===== config.mk =====
export PLATFORM = ihp-sg13g2
export DESIGN_NAME = dmem_req_ctrl
export DESIGN_NICKNAME = d
export VERILOG_FILES = /design/src/rtl/dmem_pkg.sv /design/src/rtl/dmem_load_align.sv /design/src/rtl/dmem_req_ctrl.sv
export SDC_FILE = /design/constraint.sdc
export NUM_CORES = 1
export LEC_CHECK = 0
export BUFFER_PORTS_ARGS = -buffer_cell sg13g2_buf_2
export CORE_ASPECT_RATIO = 1.4
export CORE_MARGIN = 20
export CORE_UTILIZATION = 40
export CTS_CLUSTER_SIZE = 5
export DETAILED_ROUTE_END_ITERATION = 7
export PLACE_DENSITY = 0.77
export SLEW_MARGIN = 20
export SYNTH_ARGS = -nofsm -noshare
export SYNTH_HDL_FRONTEND = slang
export SYNTH_HIERARCHICAL = 1
export SYNTH_SLANG_ARGS = --single-unit

===== constraint.sdc =====
create_clock -name clk -period 2.1 [get_ports clk]
set_clock_uncertainty 0.15 [all_clocks]
set_input_delay 0.21 -clock clk [delete_from_list [all_inputs] [get_ports clk]]
set_output_delay 0.21 -clock clk [all_outputs]
set_load 0.1 [all_outputs]

===== src/rtl/dmem_pkg.sv =====
// Shared types and helpers for the data-side memory request controller.
// Store byte-enable and lane-replication helpers live here so the top stays readable.
package dmem_pkg;

    typedef enum logic [2:0] {
        StIdle,
        StReq,
        StWait,
        StDone,
        StDrain
    } state_e;

    localparam logic [1:0] SIZE_B = 2'd0;
    localparam logic [1:0] SIZE_H = 2'd1;
    localparam logic [1:0] SIZE_W = 2'd2;

    function automatic logic [3:0] calc_wstrb(input logic       wr,
                                              input logic [1:0] size,
                                              input logic [1:0] addr_lo);
        logic [3:0] strb;
        strb = 4'b0000;
        if (wr) begin
            unique case (size)
                SIZE_B:  strb = 4'b0001 << addr_lo;
                SIZE_H:  strb = addr_lo[1] ? 4'b1100 : 4'b0011;
                default: strb = 4'b1111;
            endcase
        end
        return strb;
    endfunction

    function automatic logic [31:0] replicate(input logic [1:0]  size,
                                              input logic [31:0] wdata);
        logic [31:0] rep;
        unique case (size)
            SIZE_B:  rep = {4{wdata[7:0]}};
            SIZE_H:  rep = {2{wdata[15:0]}};
            default: rep = wdata;
        endcase
        return rep;
    endfunction

endpackage


===== src/rtl/dmem_load_align.sv =====
// Load data aligner: picks the addressed byte/half out of the raw bus word and extends it.
module dmem_load_align
    import dmem_pkg::*;
(
    input  logic [31:0] raw,
    input  logic [1:0]  addr_lo,
    input  logic [1:0]  size,
    input  logic        lsext,
    output logic [31:0] result
);

    logic [31:0] shifted;

    always_comb begin
        shifted = raw >> {addr_lo, 3'b000};
        unique case (size)
            SIZE_B:  result = {{24{lsext & shifted[7]}}, shifted[7:0]};
            SIZE_H:  result = {{16{lsext & shifted[15]}}, shifted[15:0]};
            default: result = raw;
        endcase
    end

endmodule


===== src/rtl/dmem_req_ctrl.sv =====
// MEM-stage initiator for the SRAM-like data bus: one outstanding access, stall until done,
// and drain of an accepted request when the pipeline is flushed.
module dmem_req_ctrl
    import dmem_pkg::*;
#(
    parameter int unsigned ADDR_W = 32,
    parameter int unsigned DATA_W = 32
) (
    input  logic              clk,
    input  logic              resetn,
    input  logic              refresh,
    input  logic              stall,
    input  logic              mem_ren,
    input  logic              mem_wen,
    input  logic [1:0]        mem_size,
    input  logic              mem_lsext,
    input  logic [ADDR_W-1:0] mem_addr,
    input  logic [DATA_W-1:0] mem_wdata,
    output logic              data_req,
    output logic              data_wr,
    output logic [1:0]        data_size,
    output logic [ADDR_W-1:0] data_addr,
    output logic [3:0]        data_wstrb,
    output logic [DATA_W-1:0] data_wdata,
    input  logic              data_addr_ok,
    input  logic              data_data_ok,
    input  logic [DATA_W-1:0] data_rdata,
    output logic [DATA_W-1:0] mem_rdata,
    output logic              stall_req
);

    state_e            state_q, state_d;
    logic              acc;
    logic              cap;
    logic              lsext_q;
    logic [DATA_W-1:0] aligned;
    logic [DATA_W-1:0] rdata_q;

    assign acc = (mem_ren | mem_wen) & ~refresh;
    // Response belongs to the live request (not a drained one).
    assign cap = data_data_ok & ((state_q == StWait) | ((state_q == StReq) & data_addr_ok));

    dmem_load_align u_align (
        .raw     (data_rdata),
        .addr_lo (data_addr[1:0]),
        .size    (data_size),
        .lsext   (lsext_q),
        .result  (aligned)
    );

    always_comb begin
        state_d   = state_q;
        stall_req = 1'b0;
        unique case (state_q)
            StIdle: begin
                stall_req = acc;
                if (acc) state_d = StReq;
            end
            StReq: begin
                stall_req = ~(data_addr_ok & data_data_ok);
                if (data_addr_ok) begin
                    if (refresh)           state_d = data_data_ok ? StIdle : StDrain;
                    else if (data_data_ok) state_d = stall ? StDone : StIdle;
                    else                   state_d = StWait;
                end else if (refresh) begin
                    state_d = StIdle;
                end
            end
            StWait: begin
                stall_req = ~data_data_ok;
                if (data_data_ok)  state_d = (stall & ~refresh) ? StDone : StIdle;
                else if (refresh)  state_d = StDrain;
            end
            StDone: begin
                if (refresh | ~stall) state_d = StIdle;
            end
            StDrain: begin
                stall_req = 1'b1;
                if (data_data_ok) state_d = StIdle;
            end
            default: state_d = StIdle;
        endcase
    end

    always_ff @(posedge clk or negedge resetn) begin
        if (!resetn) begin
            state_q    <= StIdle;
            data_wr    <= 1'b0;
            data_size  <= 2'd0;
            data_addr  <= '0;
            data_wstrb <= 4'b0000;
            data_wdata <= '0;
            lsext_q    <= 1'b0;
            rdata_q    <= '0;
        end else begin
            state_q <= state_d;
            if ((state_q == StIdle) && acc) begin
                data_wr    <= mem_wen;
                data_size  <= mem_size;
                data_addr  <= mem_addr;
                data_wstrb <= calc_wstrb(mem_wen, mem_size, mem_addr[1:0]);
                data_wdata <= replicate(mem_size, mem_wdata);
                lsext_q    <= mem_lsext;
            end
            if (cap) rdata_q <= aligned;
        end
    end

    assign data_req  = (state_q == StReq);
    assign mem_rdata = cap ? aligned : rdata_q;

    // A response with nothing outstanding is a bus protocol violation.
    assert property (@(posedge clk) disable iff (!resetn)
        data_data_ok |-> (state_q inside {StReq, StWait, StDrain}));

endmodule


==> qor.yml, run 1 <==
synth.top_cell.area_share: 0.526
fin_crit_sh: 0.963
start_util: 0.413
relSlewSlack: 0.813
die_h_um: 227
grt_max_degree: 17
grtUsagemetal4: 0.00674
avgSynthCellArea_um2: 21.3
cp.depth: 7
r2r-end: "data_addr[27]"
tightest_slew_ns: 0.469
dr.pass1.iters: 4
hold_violations: 0
swShare: 0.415
fin_util: 0.569
fillCellCount: 1222
yosysUniqueCellTypes: 32
cts_buffers: 17
overflow: 0
cts_sinks: 107
reg2reg_depth: 5
grt_use_total: 0.0900
clk_path_buf_depth: 2
finalMaxSlewViolations: 0
core_area_um2: 24100
maxCapViolCount: 0
intPower_w: 0.00661
ant_nets: 0
synth_seq_area_share: 0.526
antenna_found_initial: 0
clock_power_share: 0.153
crit_path_max_incr_delay_ns: 0.25
cp.arrival_ns: 1.66
routed_wl_um: 26600
drt_iter0_markers: 341
portBuffers: 211
fmax_mhz: 495
tap_cells: 0
setup_tns_ns: 0
grtUsagemetal3: 0.128
period_needed_ns: 2.02
fin_area_um2: 13700
setup_viol: 0
synth_nets: 575
rsz0062_at_grt: "no"
worstPathMaxFanout: 7
nNetsFinal: 887
criticalPathCategory: "reg -> out"
power_switching_w: 0.00470
start_kind: "flop"
die_w_um: 173
critPathBufInv: 2
top_level_ports: 212
netlist_instances: 468
ys_ff_latch: 107
yosys-top-cells-count: "107 x dfrbpq_1, 94 x mux2_1, 44 x o21ai_1, 37 x nand2_1, 31 x a21oi_1"
synth.most_common_cell: "dfrbpq_1"
synth_top_area_cell: "dfrbpq_1"
area_growth_pct: 37.9
clock_latency_ns: 0.29
place_hpwl_um: 21500
vias: 4919
cts_tree: "done"
path_cells: "buf_1, nor2b_2, a221oi_1, nor3_1, a21o_1, mux2_1, buf_2"
final_cell_count_no_fill: 783
clkTransAtPathRegs_ns: 0.03
drv_fanout: 1
diodes: 0
p_seq_frac: 0.361
dp_cells: 713
root_buffer: "buf_8"
grt_use_metal2: 0.240
drc: 0
grt_pass1_wl_um: 39000
drive_gt1_frac: 0.322
multi_input_area_um2: 4000
die_area_um2: 39300
cts_htree_levels: 4
hp-class: "in -> async"
ff_latch_area_um2: 5240
place_area_um2: 12100
critPathCaptureType: "output port"
p_leak_nw: 781
gp_congestion: 0.615
viasPerCell: 6.28
synthFlopType: "dfrbpq_1"
synthTopCellsByArea: "dfrbpq_1 53%, mux2_1 17%, o21ai_1 4.0%"
synthesis.area_um2: 9960
power_frac_comb: 0.486
critical_path.slowest_cell: "dfrbpq_1"
grt-busiest-layer: "Metal2"
r2r_setup_slack_ns: 0.56
violations: "fanout limit"
rr_startpoint: "state_q[1]"
yosys_warnings: 4
required_ns: 1.74
critPathTopFamily: "buffers and inverters"
ir_drop_v: 0.00687
status: "finished with violations"
grt_pass1_vias: 4979
row_count: 48
post_drt_wl_per_cell_um: 33.9
p_per_area_nw_per_um2: 824
==> flip-flops by register name, summed over array words and instances (netlist names) <==
signal      cells
rdata_q        32
lsext_q         1
data_wstrb      4
data_wr         1
data_size       2
data_wdata     32
data_addr      32
state_q         3
==> cell families (layout without fill, tap and decap cells) <==
logic type / Yosys count / after routing / synth area share
AOI/OAI and AO/OA: 118 / 118 / 0.123
DFF: 107 / 107 / 0.526
muxes: 101 / 101 / 0.189
and+or+nand+nor: 101 / 101 / 0.0891
buffers and inverters: 41 / 356 / 0.0723
==> cell usage in the layout, fill, tap and decap left out, types with 2 or more instances in the layout <==
master,instances
buf_16,28
nand2b_1,4
a22oi_1,8
nor3_2,2
mux2_2,5
o21ai_1,44
mux4_1,2
nand2_1,37
nor2_1,10
a221oi_1,7
mux2_1,94
a21o_1,26
inv_1,14
nand3b_1,3
buf_4,9
a21oi_2,2
nor4_1,2
buf_2,201
nor3_1,7
buf_1,56
dlygate4sd3_1,47
dfrbpq_1,107
a21oi_1,31
and2_1,17
nor2b_1,8
nand3_1,3
nor2b_2,3
==> through the flow <==
stage / power, W / setup slack, ns / hold slack [ns]
2_1_floorplan: 0.00808 / 0.0802 / 0.113
3_3_place_gp: 0.00941 / 0.324 / 0.124
3_5_place_dp: 0.00949 / 0.245 / 0.128
4_1_cts: 0.0113 / 0.0183 / 0.0105
5_1_grt: 0.0117 / 0.00272 / 0.00737
6_report: 0.0113 / 0.0784 / 0.0257
==> metal layers <==
metal	up-vias	wire [um]
Metal1	2391	-
Metal2	2322	14200
Metal3	200	11000
Metal4	6	1410
Metal5	-	16
==> power groups by stage <==
stage	clock network, W	logic [W]	registers, W
final	0.00173	0.00550	0.00408
after global routing	0.00184	0.00569	0.00414
after CTS	0.00176	0.00549	0.00409
after detailed placement	0	0.00539	0.00410
after global placement	0	0.00533	0.00408
after floorplan	0	0.00239	0.00569
==> cell type report <==
class,count,area share
inverters,9,0.00357
repair buffers,325,0.267
clock buffers,17,0.0546
flip-flops and latches,107,0.382
multi-input cells,320,0.291
clock inverters,5,0.00198
==> how the worst max path moves through the flow <==
stage / start / end / slack [ns]
2_1_floorplan: data_addr[0] / rdata_q[30] / 0.08
3_3_place_gp: data_addr[0] / mem_rdata[8] / 0.32
3_5_place_dp: data_addr[0] / mem_rdata[14] / 0.24
4_1_cts: data_addr[0] / mem_rdata[30] / 0.02
5_1_grt: data_addr[1] / mem_rdata[9] / 0.003
6_report: data_addr[1] / mem_rdata[11] / 0.08
==> what timing repair did <==
item	CTS	global route
endpoints found under the setup margin	17	19
pin swaps	1	0
setup buffers	1	0
gates resized for setup	4	6
endpoints found under the hold margin	49	0
hold buffers	47	0
Power figures use the tool's default switching activity.
==> run 2: changes to the inputs <==
--- a/config.mk
+++ b/config.mk
@@ -12,6 +12,7 @@
 export CTS_CLUSTER_SIZE = 5
 export DETAILED_ROUTE_END_ITERATION = 7
 export PLACE_DENSITY = 0.77
+export REMOVE_ABC_BUFFERS = 1
 export SLEW_MARGIN = 20
 export SYNTH_ARGS = -nofsm -noshare
 export SYNTH_HDL_FRONTEND = slang
==> run 2 against run 1 <==
Against the previous run:
- sequential cell count did not move
- the run still ends with fanout limit unresolved
- fmax up 1.1%
- non-clock buffer count grew 2
- worst setup slack gained 0.022 ns
- via count shrank 1.9%
- cell area shrank 0.81%
- sequential share of layout area grew 0.34 points
- utilization shrank 0.46 points
- count of clock-buffer cells in the layout unchanged
- first-iteration DRC count down 36%
- sequential power barely moved
==> qor.yml, run 2 (synthesis gave the netlist of run 1 again) <==
status: "finished with violations"
violations: "fanout limit"
overflow: 0  # unchanged
swShare: 0.416  # about the same
place_hpwl_um: 20000  # -7.0%
finalMaxSlewViolations: 0  # unchanged
intPower_w: 0.00652  # -1.5%
critPathTopFamily: "buffers and inverters"
grt_pass1_wl_um: 37600  # -3.5%
biggestRegsByFlops: "data_addr (32), data_wdata (32), rdata_q (32)"
hold_violations: 0  # unchanged
min-delay-start: "mem_wdata[16]"
final_cell_count_no_fill: 785  # +0.26%
power_switching_w: 0.00464  # -1.4%
drc: 0  # unchanged
crit_end: "mem_rdata[14]"
row_count: 48  # unchanged
hp-class: "in -> reg"
criticalPathCategory: "reg -> out"
dp_cells: 715  # +0.28%
cp-startpoint: "data_addr[0]"
drt_iter0_markers: 219  # -36%
r2r_setup_slack_ns: 0.43  # -0.13 ns
top_level_ports: 212  # unchanged
grt_use_total: 0.0858  # -0.00416
routed_wl_um: 25200  # -5.3%
setup_viol: 0  # unchanged
root_buffer: "buf_8"
worstPathMaxFanout: 7  # unchanged
period_needed_ns: 2.00  # -0.0217 ns
start_util: 0.413  # unchanged
dr.pass1.iters: 4  # unchanged
critical_path.slowest_cell: "dfrbpq_2"
drv_fanout: 1  # unchanged
power_frac_comb: 0.479  # -0.007
drive_gt1_frac: 0.324  # +0.00173
vias: 4827  # -1.9%
fmax_mhz: 500  # +1.1%
cts_sinks: 107  # unchanged
core_area_um2: 24100  # unchanged
relSlewSlack: 0.855  # +0.0419
clkTransAtPathRegs_ns: 0.03  # about the same
die_h_um: 227  # unchanged
clock_power_share: 0.155  # +0.002
cts_tree: "done"
nNetsFinal: 889  # +0.23%
maxCapViolCount: 0  # unchanged
critPathCaptureType: "output port"
die_area_um2: 39300  # unchanged
tightest_slew_ns: 0.364  # -0.105 ns
die_w_um: 173  # unchanged
p_per_area_nw_per_um2: 819  # -0.65%
diodes: 0  # unchanged
clock_latency_ns: 0.29  # about the same
cts_buffers: 17  # unchanged
reg2reg_depth: 6  # +1
layout_commonest_cell: "buf_2"
tap_cells: 0  # unchanged
required_ns: 1.74  # about the same
crit_path_max_incr_delay_ns: 0.24  # about the same
final_cell_mix: "204 x buf_2, 105 x dfrbpq_1, 94 x mux2_1"
r2r-end: "data_addr[8]"
rsz0062_at_grt: "no"
portBuffers: 211  # unchanged
ir_drop_v: 0.0192  # +180%
critPathMostFrequentCell: "mux2_1"
area_growth_pct: 36.8
p_leak_nw: 785  # +0.50%
viasPerCell: 6.15  # -2.1%
clk_path_buf_depth: 2  # unchanged
start_kind: "flop"
cp.depth: 8  # +1
post_drt_wl_per_cell_um: 32.1  # -5.5%
grt_max_degree: 17  # unchanged
antenna_found_initial: 0  # unchanged
p_seq_frac: 0.367  # +0.006
finalPower_w: 0.0112  # -1.4%
setup_tns_ns: 0  # unchanged
ant_nets: 0  # unchanged
rr_startpoint: "state_q[2]"
fillCellCount: 1212  # -0.82%
cp.arrival_ns: 1.64  # -0.02 ns
critPathBufInv: 3  # +1
grt_pass1_vias: 4977  # -0.040%
fin_crit_sh: 0.952  # -0.0103
gp_congestion: 0.588  # -4.3%
cts_htree_levels: 4  # unchanged
path_cells: "buf_2, buf_1, mux2_1, a221oi_1, nor3_1, a21o_1, mux2_1, buf_4"
run 2: changes by cell type in the layout (fill, tap and decap cells not counted), sizes merged:
cell	previous run	this run
buf	295	296
dlygate4sd3	47	48
run 2: cell type report:
type / instances / area, um2 / area share
sequential: 107 / 5250 / 0.385
clock buffer: 17 / 749 / 0.0550
clock inverter: 5 / 27.2 / 0.00200
timing repair buffer: 327 / 3560 / 0.261
inverter: 9 / 49.0 / 0.00360
multi-input combinational: 320 / 4000 / 0.293
run 2: tightest hold or removal path: cells and delay by family:
family                 cells  cell delay, ns
buffers and inverters      1            0.06
and+or+nand+nor            1            0.07
AOI/OAI and AO/OA          2            0.09
run 2: worst min-delay path by stage:
stage / to / slack [ns] / depth (start not counted)
CTS: data_wdata[15] / 0.002 / 4
finish: data_wdata[16] / 0.02 / 4
detailed placement: data_wdata[10] / 0.13 / 2
global route: data_wdata[12] / 0.006 / 4
floorplan: state_q[2] / 0.11 / 1
global placement: data_wdata[16] / 0.12 / 2
run 2: layer usage:
metal   global-route usage  vias to the layer above  part of all wire  wire (um)
Metal2               0.234                     2313              0.55      14000
Metal3               0.123                      130              0.41      10300
Metal4             0.00105                        0             0.036        895
Metal1                   -                     2384                 -          -
Metal5                   0                        -                 0          0
run 2: timing repair:
action	CTS	global route
hold endpoints to repair	58	0
resized for setup	7	13
hold buffers	48	0
setup buffers	0	0
setup endpoints to repair	19	25
run 2: power groups by stage:
stage,combinational (W),clock [W],sequential (W)
2_1_floorplan,0.00216,0,0.00575
5_1_grt,0.00554,0.00183,0.00415
3_3_place_gp,0.00515,0,0.00408
4_1_cts,0.00531,0.00176,0.00409
6_report,0.00534,0.00173,0.00409
3_5_place_dp,0.00522,0,0.00411
run 2: per-stage QoR:
step           hold WS (ns)  utilization  area, um2  worst slack, ns
4_1_cts             0.00246        0.563      13600           0.0288
6_report             0.0211        0.565      13600            0.100
3_5_place_dp          0.127        0.497      12000            0.223
2_1_floorplan         0.113            -       9290           -0.191
5_1_grt             0.00592        0.565      13600          0.00443
3_3_place_gp          0.122        0.497      12000            0.267
==> run 3: changes to the inputs <==
==> constraint.sdc (replaced) <==
create_clock -name clk -period 2.1 [get_ports clk]
set_clock_uncertainty 0.15 [all_clocks]
set_input_delay 0.21 -clock clk [delete_from_list [all_inputs] [get_ports clk]]
set_output_delay 0.21 -clock clk [all_outputs]
set_load 0.05 [all_outputs]
==> run 3 against run 2 <==
Against the previous run:
- the run still ends with fanout limit unresolved
- global-route usage is 0.21 points lower
- clock power about the same
- sequential share of layout area up 1.0 points
- die area stayed put
- critical endpoint is now mem_rdata[26]
- fmax is 2.2% higher
- wire length down 2.1%
- worst setup slack better by 0.044 ns
- first-iteration DRC count up 32%
==> qor.yml, run 3 (synthesis gave the netlist of run 1 again) <==
portBuffers: 211  # unchanged
hold_violations: 0  # unchanged
die_w_um: 173  # unchanged
maxCapViolCount: 0  # unchanged
diodes: 0  # unchanged
root_buffer: "buf_8"
vias: 4752  # -1.6%
drv_fanout: 1  # unchanged
drt_iter0_markers: 288  # +32%
cp.arrival_ns: 1.60  # -0.04 ns
p_leak_nw: 794  # +1.2%
violations: "fanout limit"
core_area_um2: 24100  # unchanged
drive_gt1_frac: 0.328  # +0.00464
relSlewSlack: 0.832  # -0.0225
worstPathMaxFanout: 7  # unchanged
fmax_mhz: 511  # +2.2%
die_h_um: 227  # unchanged
gp_congestion: 0.594  # +0.99%
overflow: 0  # unchanged
grt_pass1_vias: 4917  # -1.2%
cts_setup_buffers: 0  # unchanged
drc: 0  # unchanged
status: "finished with violations"
grt_pass1_wl_um: 36800  # -2.0%
fillCellCount: 1244  # +2.6%
clk_path_buf_depth: 2  # unchanged
rsz0062_at_grt: "no"
dr.pass1.iters: 4  # unchanged
top_level_ports: 212  # unchanged
fin_area_um2: 13300  # -2.6%
cts_buffers: 17  # unchanged
required_ns: 1.74  # about the same
row_count: 48  # unchanged
cts_sinks: 107  # unchanged
finalMaxSlewViolations: 0  # unchanged
cts_htree_levels: 4  # unchanged
criticalPathCategory: "reg -> out"
hp-class: "in -> reg"
layout_commonest_cell: "buf_2"
start_kind: "flop"
routed_wl_um: 24600  # -2.1%
tightest_slew_ns: 0.421  # +0.0564 ns
area_growth_pct: 33.3
ir_drop_v: 0.00674  # -65%
die_area_um2: 39300  # unchanged
period_needed_ns: 1.96  # -0.0440 ns
place_area_um2: 11700  # -2.5%
clock_latency_ns: 0.29  # about the same
critPathCaptureType: "output port"
start_util: 0.413  # unchanged
grt_max_degree: 17  # unchanged
setup_viol: 0  # unchanged
clkTransAtPathRegs_ns: 0.03  # about the same
viasPerCell: 6.09  # -0.92%
nNetsFinal: 884  # -0.56%
cts_tree: "done"
biggestRegsByFlops: "data_addr (32), data_wdata (32), rdata_q (32)"
fin_crit_sh: 0.931  # -0.0209
fin_util: 0.550  # -0.0147
antenna_found_initial: 0  # unchanged
post_drt_wl_per_cell_um: 31.6  # -1.5%
place_hpwl_um: 19600  # -2.2%
final_cell_mix: "222 x buf_2, 106 x dfrbpq_1, 94 x mux2_1"
p_per_area_nw_per_um2: 703  # -14%
tap_cells: 0  # unchanged
ant_nets: 0  # unchanged
setup_tns_ns: 0  # unchanged
grt_use_total: 0.0838  # -0.00208
-- run 3: cell types whose count changed in the layout (fill, tap and decap cells not counted), sizes merged --
cell,delta
buf,-5
-- run 3: power by group --
part | internal, W | switching [W] | total, W
combinational | 0.00126 | 0.00227 | 0.00353
clock | 0.00115 | 0.000578 | 0.00173
sequential | 0.00382 | 0.000261 | 0.00408
-- run 3: area by class of cell --
type                       count  area, um2  share of cell area
clock buffer                  17        749              0.0565
clock inverter                 5       27.2             0.00205
inverter                       9       49.0             0.00369
multi-input combinational    320       4000               0.301
sequential                   107       5240               0.395
timing repair buffer         322       3210               0.242
-- run 3: worst paths after layout --
kind / slack, ns / cells past startpoint / from / to
worst min-delay path: 0.03 / 4 / mem_wdata[12] / data_wdata[12]
worst min register to register: 0.14 / 2 / data_wdata[15] / data_wdata[15]
max in group asynchronous: 1.12 / 4 / resetn / data_addr[13]
min in group asynchronous: 0.06 / 1 / resetn / rdata_q[14]
worst max-delay path: 0.14 / 7 / data_addr[0] / mem_rdata[26]
worst max register to register: 0.43 / 5 / state_q[2] / data_wdata[24]
-- run 3: stage by stage --
| step | hold WS, ns | cells | power [W] | setup slack, ns |
|---|---|---|---|---|
| floorplan | 0.113 | 436 | 0.00644 | 0.000552 |
| global placement | 0.123 | 710 | 0.00749 | 0.379 |
| detailed placement | 0.132 | 710 | 0.00757 | 0.295 |
| CTS | 0.00228 | 780 | 0.00938 | 0.0231 |
| global route | 0.00251 | 780 | 0.00969 | 0.0112 |
| finish | 0.0279 | 780 | 0.00933 | 0.144 |
-- run 3: worst max-delay path: stages, from the launching register on --
cell	delay, ns
dfrbpq_2	0.22
mux2_1	0.19
mux4_1	0.19
and3_1	0.17
buf_2	0.14
a21o_1	0.11
mux2_1	0.14
buf_2	0.15
-- run 3: layer usage --
layer,GRT usage,up-vias,wire length (um)
Metal5,0,-,0
Metal2,0.223,2220,13600
Metal3,0.121,156,10100
Metal4,0.00430,0,1010
Metal1,-,2376,-
-- run 3: what timing repair did --
item,CTS,global route
pin swaps,0,0
hold buffers,48,0
gates cloned,0,0
setup endpoints to repair,2,24
endpoints found under the hold margin,57,0
gates resized for setup,2,6
